`src/rtl/alu_pkg.sv`:
```
// Shared ALU definitions: comparator FSM states, flag bundle and default operand width.
package alu_pkg;

  localparam int ALU_WIDTH = 8;

  typedef enum logic [1:0] {
    IDLE  = 2'd0,
    SHIFT = 2'd1,
    DONE  = 2'd2
  } cmp_state_t;

  typedef struct packed {
    logic gt;
    logic lt;
    logic eq;
  } cmp_flags_t;

  localparam cmp_flags_t FLAGS_CLEAR = '{gt: 1'b0, lt: 1'b0, eq: 1'b0};
  localparam cmp_flags_t FLAGS_EQUAL = '{gt: 1'b0, lt: 1'b0, eq: 1'b1};

  // A decided (mismatching) bit never reports equality.
  function automatic cmp_flags_t flags_from_bits(input logic gt, input logic lt);
    flags_from_bits = '{gt: gt, lt: lt, eq: 1'b0};
  endfunction

endpackage

```
`src/rtl/serial_comparator8_if.sv`:
```
// Start/busy/done handshake and operand/flag bundle of the serial magnitude comparator.
interface serial_comparator8_if
  import alu_pkg::*;
#(
  parameter int WIDTH = ALU_WIDTH
);

  logic             start;
  logic [WIDTH-1:0] A;
  logic [WIDTH-1:0] B;
  logic             busy;
  logic             done;
  logic             A_GT_B;
  logic             A_LT_B;
  logic             A_EQ_B;

  modport master (
    output start, A, B,
    input  busy, done, A_GT_B, A_LT_B, A_EQ_B
  );

  modport slave (
    input  start, A, B,
    output busy, done, A_GT_B, A_LT_B, A_EQ_B
  );

endinterface

```
`src/rtl/cmp_bit_cell.sv`:
```
// One-bit magnitude decision cell; reusable as the slice of a parallel comparator.
module cmp_bit_cell (
  input  logic a_i,
  input  logic b_i,
  output logic gt_o,
  output logic lt_o
);

  assign gt_o = a_i & ~b_i;
  assign lt_o = ~a_i & b_i;

endmodule

```
`src/rtl/serial_comparator8.sv`:
```
// Bit-serial MSB-first unsigned comparator: one compare cell iterated over the operand bits.
module serial_comparator8
  import alu_pkg::*;
#(
  parameter int WIDTH      = ALU_WIDTH,
  parameter bit EARLY_EXIT = 1'b1
) (
  input  logic                 clk,
  input  logic                 rst,
  serial_comparator8_if.slave  bus
);

  localparam int              CNT_W    = $clog2(WIDTH);
  localparam logic [CNT_W-1:0] CNT_LAST = CNT_W'(WIDTH - 1);

  cmp_state_t       state_q, state_d;
  logic [WIDTH-1:0] sa_q, sa_d;
  logic [WIDTH-1:0] sb_q, sb_d;
  logic [CNT_W-1:0] cnt_q, cnt_d;
  cmp_flags_t       flags_q, flags_d;
  logic             decided_q, decided_d;
  cmp_flags_t       dec_flags_q, dec_flags_d;

  logic bit_gt;
  logic bit_lt;
  logic bit_diff;

  cmp_bit_cell u_cell (
    .a_i  (sa_q[WIDTH-1]),
    .b_i  (sb_q[WIDTH-1]),
    .gt_o (bit_gt),
    .lt_o (bit_lt)
  );

  assign bit_diff = bit_gt | bit_lt;

  always_comb begin
    // NOTE: every _d gets a hold default first, so no path through the case can infer a latch.
    state_d     = state_q;
    sa_d        = sa_q;
    sb_d        = sb_q;
    cnt_d       = cnt_q;
    flags_d     = flags_q;
    decided_d   = decided_q;
    dec_flags_d = dec_flags_q;

    unique case (state_q)
      IDLE: begin
        if (bus.start) begin
          state_d     = SHIFT;
          sa_d        = bus.A;
          sb_d        = bus.B;
          cnt_d       = CNT_LAST;
          decided_d   = 1'b0;
          dec_flags_d = FLAGS_CLEAR;
        end
      end

      SHIFT: begin
        if (EARLY_EXIT && bit_diff) begin
          flags_d = flags_from_bits(bit_gt, bit_lt);
          state_d = DONE;
        end else if (cnt_q == '0) begin
          // Last bit: an earlier sticky decision outranks whatever the LSB says.
          state_d = DONE;
          if (decided_q) begin
            flags_d = dec_flags_q;
          end else if (bit_diff) begin
            flags_d = flags_from_bits(bit_gt, bit_lt);
          end else begin
            flags_d = FLAGS_EQUAL;
          end
        end else begin
          sa_d  = sa_q << 1;
          sb_d  = sb_q << 1;
          cnt_d = cnt_q - CNT_W'(1);
          if (bit_diff && !decided_q) begin
            decided_d   = 1'b1;
            dec_flags_d = flags_from_bits(bit_gt, bit_lt);
          end
        end
      end

      DONE: begin
        state_d = IDLE;
      end

      default: begin
        state_d = IDLE;
      end
    endcase
  end

  // NOTE: state registers use non-blocking assignments so all flops sample the same pre-edge values.
  always_ff @(posedge clk or posedge rst) begin
    if (rst) begin
      // NOTE: every register here is cleared because an abandoned compare must leave no residue.
      state_q     <= IDLE;
      sa_q        <= '0;
      sb_q        <= '0;
      cnt_q       <= '0;
      flags_q     <= FLAGS_CLEAR;
      decided_q   <= 1'b0;
      dec_flags_q <= FLAGS_CLEAR;
    end else begin
      state_q     <= state_d;
      sa_q        <= sa_d;
      sb_q        <= sb_d;
      cnt_q       <= cnt_d;
      flags_q     <= flags_d;
      decided_q   <= decided_d;
      dec_flags_q <= dec_flags_d;
    end
  end

  assign bus.busy   = (state_q != IDLE);
  assign bus.done   = (state_q == DONE);
  assign bus.A_GT_B = flags_q.gt;
  assign bus.A_LT_B = flags_q.lt;
  assign bus.A_EQ_B = flags_q.eq;

  a_done_onehot: assert property (@(posedge clk) disable iff (rst)
    (state_q == DONE) |-> $onehot({flags_q.gt, flags_q.lt, flags_q.eq}));

  a_done_single_cycle: assert property (@(posedge clk) disable iff (rst)
    (state_q == DONE) |=> (state_q == IDLE));

endmodule

```
`src/flat_wrapper.sv`:
```
// flat-port wrapper written by rule: the top's interface ports become plain ports
module serial_comparator8_flat import alu_pkg::*;
#(
  parameter int WIDTH      = ALU_WIDTH,
  parameter bit EARLY_EXIT = 1'b1
)
  (clk, rst, bus_start, bus_A, bus_B, bus_busy, bus_done, bus_A_GT_B, bus_A_LT_B, bus_A_EQ_B);
  serial_comparator8_if #(.WIDTH(WIDTH)) bus_i ();
  input  logic clk;
  input  logic rst;
  input wire logic [$bits(bus_i.start)-1:0] bus_start;
  input wire logic [$bits(bus_i.A)-1:0] bus_A;
  input wire logic [$bits(bus_i.B)-1:0] bus_B;
  output wire logic [$bits(bus_i.busy)-1:0] bus_busy;
  output wire logic [$bits(bus_i.done)-1:0] bus_done;
  output wire logic [$bits(bus_i.A_GT_B)-1:0] bus_A_GT_B;
  output wire logic [$bits(bus_i.A_LT_B)-1:0] bus_A_LT_B;
  output wire logic [$bits(bus_i.A_EQ_B)-1:0] bus_A_EQ_B;
  assign bus_i.start = bus_start;
  assign bus_i.A = bus_A;
  assign bus_i.B = bus_B;
  assign bus_busy = bus_i.busy;
  assign bus_done = bus_i.done;
  assign bus_A_GT_B = bus_i.A_GT_B;
  assign bus_A_LT_B = bus_i.A_LT_B;
  assign bus_A_EQ_B = bus_i.A_EQ_B;
  serial_comparator8 #(.WIDTH(WIDTH), .EARLY_EXIT(EARLY_EXIT)) u_core (.clk(clk), .rst(rst), .bus(bus_i));
endmodule
```
`config.mk`:
```
export PLATFORM = ihp-sg13g2
export DESIGN_NAME = serial_comparator8_flat
export DESIGN_NICKNAME = d
export VERILOG_FILES = /design/src/rtl/alu_pkg.sv /design/src/rtl/serial_comparator8_if.sv /design/src/rtl/cmp_bit_cell.sv /design/src/rtl/serial_comparator8.sv /design/src/flat_wrapper.sv
export SDC_FILE = /design/constraint.sdc
export NUM_CORES = 1
export LEC_CHECK = 0
export BUFFER_PORTS_ARGS = -buffer_cell sg13g2_buf_4
export CAP_MARGIN = 20
export CORE_UTILIZATION = 40
export DETAILED_ROUTE_END_ITERATION = 10
export PLACE_DENSITY_LB_ADDON = 0.25
export SYNTH_ARGS = -nofsm -noshare
export SYNTH_HDL_FRONTEND = slang
export SYNTH_HIERARCHICAL = 1
export SYNTH_SLANG_ARGS = --single-unit
export TNS_END_PERCENT = 20
```
`constraint.sdc`:
```
create_clock -name clk -period 1.3 [get_ports clk]
set_input_delay 0.26 -clock clk [delete_from_list [all_inputs] [get_ports clk]]
set_output_delay 0.26 -clock clk [all_outputs]
set_load 0.1 [all_outputs]
```
Word level (Yosys, flattened, before mapping)
Cells that the tools add are included.

word-level totals
  bits of input ports = 19
  register bits after elaboration = 28
  output and inout port bits = 5

cells by class
  muxes and demuxes = 29
  eq/ne operators = 7
  bitwise gates (word level) = 5
  $add $sub $neg = 1
  reductions and logical operators = 11

operators by type and width
  operator             count
  $mux 8               6
  $pmux 8 s2           2
  $mux 3               10
  $pmux 3 s2           2
  $mux 2               3
  $ne 2x2->1 const B   3
  $reduce_bool 2->1    3
  $reduce_and 5->1     1
  $mux 1               4
  $pmux 2 s2           1
  $reduce_and 2->1     2
  $reduce_and 4->1     1
  $logic_not 3->1      1
  $ne 3x1->1 const B   1
  $sub 3x1->3 const B  1
  $and 1x1->1          2
  $eq 2x1->1 const B   1
  $eq 2x2->1 const B   1
  $logic_not 2->1      1
  $ne 2x1->1 const B   1
  $not 1->1            2
  $pmux 1 s2           1
  $logic_and 1x1->1    1
  $logic_not 1->1      1
  $or 1x1->1           1

Depth between registers and ports, before layout
Gate-level depths: netlist (run 1).

  depth after elaboration = 8
  depth in mapped cells = 6

Modules after synthesis
The synthesis (run 1) kept the hierarchy.

by module, submodules not included
  module              cells an instance  seq. area each (um^2)  instances  area an instance (um^2)
  serial_comparator8  121                1322.7                 1          2186.4
  cmp_bit_cell        2                  0.0                    1          18.1

Least setup slack after synthesis (run 1)
OpenSTA, ideal clock, no wires.

  path kind = flip-flop to flip-flop
  from = register u_core.sa_q[7]
  to = register u_core.sa_q[1]
  setup slack = 0.128 ns
  cell stages (with the launch flop) = 7
  required time = 1.162 ns
  arrival time = 1.034 ns
  path through = dfrbpq_1 > nor2b_1 > buf_1 > nor4_2 > nor2_2 > buf_4 > a221oi_1

between the ends
  elaborated cells between the ends (all ways) = 6
  those cells by class = eq/ne (1); bitwise (4); reduce/logical (1)

RTL lines
  element                            RTL line                   RTL
  start, declared                    serial_comparator8.sv:17   logic [WIDTH-1:0] sa_q, sa_d;
  start signal, assigned             serial_comparator8.sv:99   sa_q <= '0;
  start signal, assigned             serial_comparator8.sv:107  sa_q <= sa_d;
  $and 1x1->1                        cmp_bit_cell.sv:9          assign gt_o = a_i & ~b_i;
  net u_core.bit_gt                  serial_comparator8.sv:24   logic bit_gt;
  $or 1x1->1                         serial_comparator8.sv:35   assign bit_diff = bit_gt | bit_lt;
  $ne 2x2->1 (no source line)        --
  $reduce_and 4->1 (no source line)  --

The timed path passes the listed nets, and every way through them passes these cells.
A chain may end at the register's enable or synchronous reset.

Worst setup path in the final report (run 1)
  from = register u_core.cnt_q[1]
  to = register u_core.sb_q[0]

between the ends
  longest elaborated chain between the ends = 3

ends and longest elaborated chain
  element                            RTL line                   RTL
  start, declared                    serial_comparator8.sv:19   logic [CNT_W-1:0] cnt_q, cnt_d;
  start signal, assigned             serial_comparator8.sv:109  cnt_q <= cnt_d;
  $logic_not 3->1                    serial_comparator8.sv:63   end else if (cnt_q == '0) begin
  $ne 2x2->1 (no source line)        --
  $reduce_and 4->1 (no source line)  --
  end signal, assigned               serial_comparator8.sv:100  sb_q <= '0;
  end signal, assigned               serial_comparator8.sv:108  sb_q <= sb_d;
  end, declared                      serial_comparator8.sv:18   logic [WIDTH-1:0] sb_q, sb_d;

Every way passes these cells.

==> results of run 1 <==
critical path: cells and delay by family, from the launching register on:
| kind | cells | cell delay (ns) |
|---|---|---|
| DFF | 1 | 0.22 |
| and+or+nand+nor | 3 | 0.41 |
| AOI/OAI and AO/OA | 1 | 0.10 |
| buffers and inverters | 2 | 0.33 |
cells in the final DEF (no fill, tap or decap), types with 2 or more instances in the layout:
master and count:
nand2_1 4, a21o_1 2, inv_1 22, a221oi_1 15, dfrbpq_1 27, buf_4 30, nor2_1 21, and2_1 4
nor3_1 4, o21ai_1 5, a21oi_1 2, nor4_1 2, buf_1 9, nor2b_1 4
cell type report:
class | instances | area (um2)
Timing Repair Buffer | 35 | 437.3
Fill cell | 307 | 2633
Clock inverter | 1 | 5.443
Inverter | 21 | 114.3
Clock buffer | 5 | 72.58
Multi-Input combinational cell | 70 | 723.9
Sequential cell | 27 | 1323
cell families after synthesis:
kind of cell | share of synthesized area
AOI/OAI and AO/OA | 0.1391
buffers and inverters | 0.07160
DFF | 0.6000
muxes | 0.008230
and+or+nand+nor | 0.1811
synthesized netlist by cell type (2+ instances only):
library cell | instances | area, um2
inv_1 | 21 | 114.3
buf_1 | 4 | 29.03
and2_1 | 4 | 36.29
nand2_1 | 4 | 29.03
a221oi_1 | 15 | 217.7
a21o_1 | 2 | 25.40
nor2_1 | 21 | 152.4
nor2b_1 | 4 | 36.29
dfrbpq_1 | 27 | 1323
o21ai_1 | 5 | 45.36
nor3_1 | 4 | 36.29
nor4_1 | 2 | 21.77
a21oi_1 | 2 | 18.14
path summary, 6_finish.rpt:
| kind | startpoint | endpoint |
|---|---|---|
| setup / recovery | u_core/cnt_q[1]$_DFFE_PP0P_ | u_core/sb_q[0]$_DFFE_PP0P_ |
| hold / removal | bus_B[0] | u_core/sb_q[0]$_DFFE_PP0P_ |
| setup reg to reg | u_core/cnt_q[1]$_DFFE_PP0P_ | u_core/sb_q[0]$_DFFE_PP0P_ |
| hold reg to reg | u_core/dec_flags_q[1]$_DFFE_PP0P_ | u_core/dec_flags_q[1]$_DFFE_PP0P_ |
| max in group asynchronous | rst | u_core/bus.A_LT_B$_DFFE_PP0P_ |
| min in group asynchronous | rst | u_core/sb_q[3]$_DFFE_PP0P_ |
registers in the layout, summed over array words and instances, names as in the netlist:
register            count
u_core/cnt_q            3
u_core/state_q          2
u_core/bus.A_LT_B       1
u_core/sb_q             8
u_core/decided_q        1
u_core/sa_q             8
u_core/dec_flags_q      2
u_core/bus.A_GT_B       1
u_core/bus.A_EQ_B       1
per-layer routing:
metal,share of wire,track usage,up-vias
Metal5,0,0,-
Metal4,0.0061,0,0
Metal3,0.47,0.07546,6
Metal2,0.52,0.1166,428
Metal1,-,-,515
power by group:
| part | switching [W] | internal (W) | total (W) |
|---|---|---|---|
| registers | 0.0000838 | 0.00159 | 0.00168 |
| clock network | 0.000170 | 0.000145 | 0.000315 |
| logic | 0.000688 | 0.000420 | 0.00111 |
per-stage QoR:
step                cells  utilization
floorplan             123            -
global placement      153       0.4894
CTS                   159       0.5041
global route          159       0.5041
finish                159       0.5041
detailed placement    153       0.4894
==> summary.txt, run 1 <==
Status
  • Status: finished, final reports clean

Detailed routing
  • DR WL Metal4: 22 um
  • Via count: 949
  • Via-to-Cell Ratio: 5.969
  • Routed wl Metal3: 1.708 mm
  • Initial DRC Count: 35
  • Iteration count of the initial detailed-routing pass: 4
  • Wire length on Metal2: 1.885 mm
  • DR DRC count: 0
  • Routed WL per cell: 22.74 um
  • Routed WL: 3.616 mm
  • Final ANT Viol Nets: 0

Synthesis
  • Syn Inst Count: 123
  • Yosys reg bits: 27
  • Most common flop cell mapped by yosys: dfrbpq_1
  • Synthesized Nets: 142
  • Post-synth cell types: 21
  • Yosys Warn Count: 5
  • Sequential share of the synthesized area: 0.6000
  • Average size of a mapped cell: 17.92 um2
  • Post-synthesis cell area: 0.002204 mm2

Setup path
  • CP Data Arrival Time: 1.26 ns
  • CP max FO: 8
  • Critical path class: reg2reg
  • CP max stage delay: 0.26 ns
  • CP endpoint kind: register
  • Worst EP required: 1.39 ns
  • CP Launch Type: register
  • Reg2reg setup slack: 0.13 ns
  • R2R depth: 6
  • Slowest stage cell, crit path: nor4_2
  • CP Cell Sequence: nor3_2 > nor4_2 > buf_4 > buf_2 > nor3_1 > a21o_1

Placed design
  • Dpl ws: 0.1288 ns
  • HPWL after DPL: 2.810 mm
  • Dpl cell area: 0.002598 mm2
  • Port Buf Inserts: 23
  • RePlAce Congestion: 0.4846

CTS
  • CTS clk-pin slew, worst paths: 0.05 ns
  • Clk Latency, worst-skew pair: 0.19 ns
  • Clk root buf: buf_4
  • Total CTS buffers: 5
  • Htree depth: 2
  • Sink Count: 27
  • Setup bufs post-CTS: 0
  • Post-CTS sizing: 0
  • CTS max path bufs: 2
  • Post-CTS Hold Fix Bufs: 0
  • CTS tree: done

STA
  • Fin crit share: 0.9003
  • Hold WS: 0.2444 ns
  • Rel. slew slack: 0.8907
  • Min cycle time layout: 1.170 ns
  • Setup ws final: 0.1297 ns
  • Max Fclk: 0.8544 GHz
  • Final setup vio count: 0
  • RSZ-0062 raised after global routing: false
  • Final hold viol count: 0
  • Pins over their fanout limit: 0
  • Slew @ Worst Pin: 0.2741 ns
  • Final TNS setup: 0 ns
  • Fin. max-slew vios: 0
  • Layout Skew: 0.002303 ns

Global route
  • Vias in the first global route: 1,042
  • Total global-route track usage: 0.04667
  • First-pass GRT wire length: 6.328 mm
  • Largest net degree at the start of global routing: 9
  • Initial antenna violation count: 0
  • Remaining Overflow, GRT: 0

Pwr
  • Overall Power: 0.003099 W
  • VDD IR-drop max: 0.01005 V
  • P_leak: 179.8 nW
  • PwrDens: 1158 mW/mm2

Floorplan
  • Die X-Extent: 109.2 um
  • Die height: 109.2 um
  • Initial core utilization: 0.4152
  • Core area: 0.005309 mm2
  • Row Count: 19
  • Die Footprint: 0.01193 mm2
  • I/O Pins: 24
  • Tap Count: 0

Flow run
  • Number of max-cap violations: 0

Layout
  • Nets: 179
  • Area Growth Syn to Fin: 21.40%
  • N_diodes: 0
  • Layout cell share with drive strength beyond 1: 0.2201
  • Finished Cell Area: 0.002676 mm2

Hold path
  • Hold Path Class: in2reg
  • Hold path depth: 2
Note: power is estimated with default switching activity, not from simulation.
==> run 2: changes to the inputs <==
CORE_UTILIZATION = 54   (was 40)
==> run 2 against run 1 <==
Combinational power down 5%. Power decreased by 3.6%. Utilization up 18 points. Clock power is 22% lower. Sequential power about the same. Global-route usage rose by 0.90 points. Critical endpoint is now u_core/sa_q[0]$_DFFE_PP0P_. Largest power group unchanged.
==> summary.txt, run 2 (synthesis results as in run 1) <==
STA
  • RSZ-0062 raised after global routing: false
  • Final hold viol count: 0
  • Pins over their fanout limit: 0
  • Fin crit share: 0.9131
  • Final setup vio count: 0
  • Layout Skew: 0.004054 ns
  • Max Fclk: 0.8424 GHz
  • Rel. slew slack: 0.8816
  • Min cycle time layout: 1.187 ns
  • Setup ws final: 0.1130 ns
  • Final TNS setup: 0 ns
  • Fin. max-slew vios: 0
  • Slew @ Worst Pin: 0.2969 ns

Setup path
  • CP endpoint kind: register
  • Cell family with most CP delay: simple AND/OR/NAND/NOR gates
  • CP Cell Sequence: nor2b_1 > nor4_2 > buf_1 > nor3_1 > a21o_1
  • WP buf/inv: 1
  • CP Data Arrival Time: 1.29 ns
  • Critical path class: reg2reg
  • CP max stage delay: 0.28 ns
  • CP Launch Type: register
  • Slowest stage cell, crit path: nor2b_1
  • CP max FO: 8
  • Worst EP required: 1.40 ns

Pwr
  • Sequential power share: 0.562
  • Comb pwr share: 0.356
  • PwrDens: 1145 mW/mm2
  • Sw power: 0.0009427 W
  • Internal power: 0.002045 W
  • P_leak: 91.15 nW
  • Clock share of power: 0.082
  • Sw frac: 0.3155
  • VDD IR-drop max: 0.009536 V

CTS
  • Setup bufs post-CTS: 0
  • Total CTS buffers: 5
  • Post-CTS sizing: 0
  • Sink Count: 27
  • Clk root buf: buf_2
  • Post-CTS Hold Fix Bufs: 0
  • CTS tree: done
  • CTS max path bufs: 2
  • Clk Latency, worst-skew pair: 0.21 ns
  • Htree depth: 2
  • CTS clk-pin slew, worst paths: 0.08 ns

Global route
  • Largest net degree at the start of global routing: 9
  • Remaining Overflow, GRT: 0
  • Vias in the first global route: 969
  • Initial antenna violation count: 0
  • Total global-route track usage: 0.05569
  • First-pass GRT wire length: 5.846 mm

Hold path
  • Hold Path Class: in2reg

Floorplan
  • Die height: 98.90 um
  • Die Footprint: 0.009780 mm2
  • Tap Count: 0
  • Die X-Extent: 98.90 um
  • Row Count: 16
  • I/O Pins: 24
  • Initial core utilization: 0.5753
  • Core area: 0.003832 mm2

Placed design
  • Dpl ws: 0.1411 ns
  • HPWL after DPL: 2.787 mm
  • Port Buf Inserts: 23
  • RePlAce Congestion: 0.4880

Detailed routing
  • Via count: 930
  • Via-to-Cell Ratio: 5.962
  • Routed WL: 3.525 mm
  • DR DRC count: 0
  • Initial DRC Count: 104
  • Iteration count of the initial detailed-routing pass: 4
  • Final ANT Viol Nets: 0
  • Routed WL per cell: 22.60 um

Layout
  • Most frequent cells in the layout: dfrbpq_1 (27), buf_4 (23), inv_1 (22)
  • Commonest non-fill, non-tap cell in the layout: dfrbpq_1
  • N_diodes: 0
  • Largest regs: u_core/sa_q: 8 flops, u_core/sb_q: 8 flops, u_core/cnt_q: 3 flops
  • Area Growth Syn to Fin: 18.44%
  • Layout cell share with drive strength beyond 1: 0.2051
  • Nets: 176

Flow run
  • Number of max-cap violations: 0

Status
  • Status: finished, final reports clean
run 2: final cells by class:
class / count / area (um2)
repair buffers: 32 / 399.2
fillers: 193 / 1221
multi-input cells: 70 / 723.9
clock inverters: 1 / 5.443
flip-flops and latches: 27 / 1323
inverters: 21 / 114.3
clock buffers: 5 / 45.36
run 2: final timing paths:
kind | startpoint | endpoint | slack (ns) | depth (start not counted)
setup / recovery | u_core/sa_q[7]$_DFFE_PP0P_ | u_core/sa_q[0]$_DFFE_PP0P_ | 0.11 | 5
hold / removal | bus_B[3] | u_core/sb_q[3]$_DFFE_PP0P_ | 0.23 | 3
setup reg to reg | u_core/sa_q[7]$_DFFE_PP0P_ | u_core/sa_q[0]$_DFFE_PP0P_ | 0.11 | 5
hold reg to reg | u_core/dec_flags_q[1]$_DFFE_PP0P_ | u_core/dec_flags_q[1]$_DFFE_PP0P_ | 0.29 | 1
max in group asynchronous | rst | u_core/sb_q[5]$_DFFE_PP0P_ | 0.68 | 3
min in group asynchronous | rst | u_core/sb_q[7]$_DFFE_PP0P_ | 0.33 | 2
run 2: worst reg2reg max path: stages (launching register included):
cell      delay, ns
dfrbpq_1       0.21
nor2b_1        0.28
nor4_2         0.16
buf_1          0.16
nor3_1         0.16
a21o_1         0.10
run 2: metrics by stage:
stage	util	power (W)	cells	hold slack [ns]	instance area, um2
6_report	0.6813	0.002988	156	0.2256	2611
4_1_cts	0.6813	0.002998	156	0.2170	2611
2_1_floorplan	-	0.002490	123	0.2545	2205
3_3_place_gp	0.6681	0.002718	150	0.2651	2560
5_1_grt	0.6813	0.003153	156	0.2022	2611
3_5_place_dp	0.6681	0.002769	150	0.2683	2560
run 2: power by group through the flow:
stage                     Combinational [W]  Sequential, W  Clock, W
after global routing                0.00117        0.00170  0.000280
after floorplan                    0.000705        0.00178         0
after detailed placement            0.00106        0.00171         0
final                               0.00106        0.00168  0.000246
after CTS                           0.00107        0.00168  0.000249
after global placement              0.00103        0.00169         0
run 2: metal layers:
metal	up-vias	track usage	wire [um]
Metal3	8	0.08624	1563
Metal1	506	-	-
Metal5	-	0	0
Metal2	416	0.1437	1935
Metal4	0	0	26
==> run 3: changes to the inputs <==
CORE_AREA = 18 18 81 84   (was unset)
CORE_UTILIZATION = unset   (was 54)
DIE_AREA = 0 0 99 102   (was unset)
clock period = 1.4 ns   (was 1.3 ns; I/O delays follow)
==> run 3 against run 2 <==
Worst setup slack better by 0.090 ns. Die area is 3.2% higher. Via count increased by 0.43%. Non-clock buffer count is 2 higher. Register-to-register slack better by 0.09 ns. Sequential share of layout area is 0.31 points lower. Final area up 0.63%. Sequential power fell by 7%. Global-route usage barely moved. Clock skew grew 0.0030 ns. Critical endpoint is now u_core/sb_q[0]$_DFFE_PP0P_. Largest cell class unchanged.
==> summary.txt, run 3 (synthesis results as in run 1) <==
Placed design
  • Dpl cell area: 0.002576 mm2
  • Dpl ws: 0.2337 ns
  • Port Buf Inserts: 23
  • Placed insts: 152
  • HPWL after DPL: 2.789 mm
  • RePlAce Congestion: 0.4787

CTS
  • Setup bufs post-CTS: 0
  • CTS max path bufs: 2
  • Clk root buf: buf_2
  • CTS clk-pin slew, worst paths: 0.08 ns
  • Htree depth: 2
  • Sink Count: 27
  • Post-CTS Hold Fix Bufs: 0
  • CTS tree: done
  • Total CTS buffers: 5
  • Clk Latency, worst-skew pair: 0.21 ns
  • Post-CTS sizing: 0

Hold path
  • Hold Path Class: in2reg

Layout
  • Fill count: 202
  • Final core utilization: 0.6552
  • N_diodes: 0
  • Finished Cell Area: 0.002627 mm2
  • Area of the multi-input gates: 723.9 um2
  • Layout cell share with drive strength beyond 1: 0.2089
  • Nets: 178
  • Commonest non-fill, non-tap cell in the layout: dfrbpq_1
  • Area Growth Syn to Fin: 19.18%
  • Largest regs: u_core/sa_q: 8 flops, u_core/sb_q: 8 flops, u_core/cnt_q: 3 flops
  • FF/Latch Area: 0.001323 mm2
  • Post-Layout Cell Count: 158
  • Most frequent cells in the layout: dfrbpq_1 (27), buf_4 (23), inv_1 (22)

Floorplan
  • I/O Pins: 24
  • Core area: 0.004010 mm2
  • Initial core utilization: 0.5498
  • Die Footprint: 0.01010 mm2
  • Row Count: 17
  • Tap Count: 0
  • Die X-Extent: 99 um
  • Die height: 102 um

Detailed routing
  • DR WL Metal4: 157 um
  • Routed WL per cell: 22.78 um
  • Via count: 934
  • Wire length on Metal2: 1.973 mm
  • Final ANT Viol Nets: 0
  • Routed wl Metal3: 1.468 mm
  • Via-to-Cell Ratio: 5.911
  • Routed WL: 3.599 mm
  • Initial DRC Count: 109
  • Iteration count of the initial detailed-routing pass: 4
  • DR DRC count: 0

Setup path
  • CP endpoint kind: register
  • CP max stage delay: 0.20 ns
  • CP Launch Type: register
  • CP Data Arrival Time: 1.30 ns
  • CP max FO: 8
  • WP buf/inv: 2
  • CP Cell Sequence: nand2b_2 > nor4_2 > buf_1 > buf_1 > nor3_1 > a21o_1
  • Cell family with most CP delay: simple AND/OR/NAND/NOR gates
  • Critical path class: reg2reg
  • Slowest stage cell, crit path: dfrbpq_1
  • Most used cell, CP: buf_1
  • Worst EP required: 1.51 ns

STA
  • Min cycle time layout: 1.197 ns
  • Rel. slew slack: 0.9117
  • Pins over their fanout limit: 0
  • Fin. max-slew vios: 0
  • Layout Skew: 0.007044 ns
  • Fin crit share: 0.8547
  • Final setup vio count: 0
  • Max Fclk: 0.8357 GHz
  • Slew @ Worst Pin: 0.2214 ns
  • Final TNS setup: 0 ns
  • Setup ws final: 0.2034 ns
  • Final hold viol count: 0
  • RSZ-0062 raised after global routing: false

Pwr
  • PwrDens: 1058 mW/mm2
  • P_leak: 102.5 nW
  • VDD IR-drop max: 0.006159 V

Global route
  • Total global-route track usage: 0.05590
  • First-pass GRT wire length: 6.062 mm
  • Initial antenna violation count: 0
  • Remaining Overflow, GRT: 0
  • Largest net degree at the start of global routing: 9
  • Vias in the first global route: 1,019

Flow run
  • Number of max-cap violations: 0

Status
  • Status: finished, final reports clean
==> run 3: cell count changes in the layout (fill, tap and decap cells not counted) <==
| cell | change |
|---|---|
| buf_1 | +1 |
| buf_2 | +1 |
==> run 3: power by group <==
| part | internal, W | switching [W] |
|---|---|---|
| registers | 0.00147 | 0.0000842 |
| clock network | 0.0000741 | 0.000151 |
| logic | 0.000365 | 0.000634 |
| total | 0.00191 | 0.000868 |
==> run 3: path summary, 6_finish.rpt <==
| path | slack, ns | cells past startpoint | startpoint | to |
|---|---|---|---|---|
| worst max-delay path | 0.20 | 6 | u_core/state_q[1]$_DFFE_PP0P_ | u_core/sb_q[0]$_DFFE_PP0P_ |
| worst min-delay path | 0.25 | 2 | bus_B[0] | u_core/sb_q[0]$_DFFE_PP0P_ |
| worst max register to register | 0.20 | 6 | u_core/state_q[1]$_DFFE_PP0P_ | u_core/sb_q[0]$_DFFE_PP0P_ |
| worst min register to register | 0.29 | 1 | u_core/dec_flags_q[1]$_DFFE_PP0P_ | u_core/dec_flags_q[1]$_DFFE_PP0P_ |
| max in group asynchronous | 0.75 | 3 | rst | u_core/sb_q[6]$_DFFE_PP0P_ |
| min in group asynchronous | 0.36 | 2 | rst | u_core/sa_q[7]$_DFFE_PP0P_ |
==> run 3: final cells by class <==
| type | count | area share |
|---|---|---|
| clock buffer | 5 | 0.01727 |
| clock inverter | 1 | 0.002072 |
| inverter | 21 | 0.04351 |
| multi-input combinational | 70 | 0.2756 |
| sequential | 27 | 0.5035 |
| timing repair buffer | 34 | 0.1581 |
==> run 3: metrics by stage <==
stage	hold slack, ns	total power (W)
4_1_cts	0.2331	0.002794
2_1_floorplan	0.2545	0.002312
5_1_grt	0.2092	0.002943
3_5_place_dp	0.2688	0.002578
3_3_place_gp	0.2656	0.002535
6_report	0.2462	0.002779
==> run 3: metal layers <==
metal,up-vias,GRT usage,share of wire
Metal5,-,0,0
Metal4,0,0.002351,0.044
Metal3,28,0.08138,0.41
Metal2,398,0.1467,0.55
Metal1,508,-,-
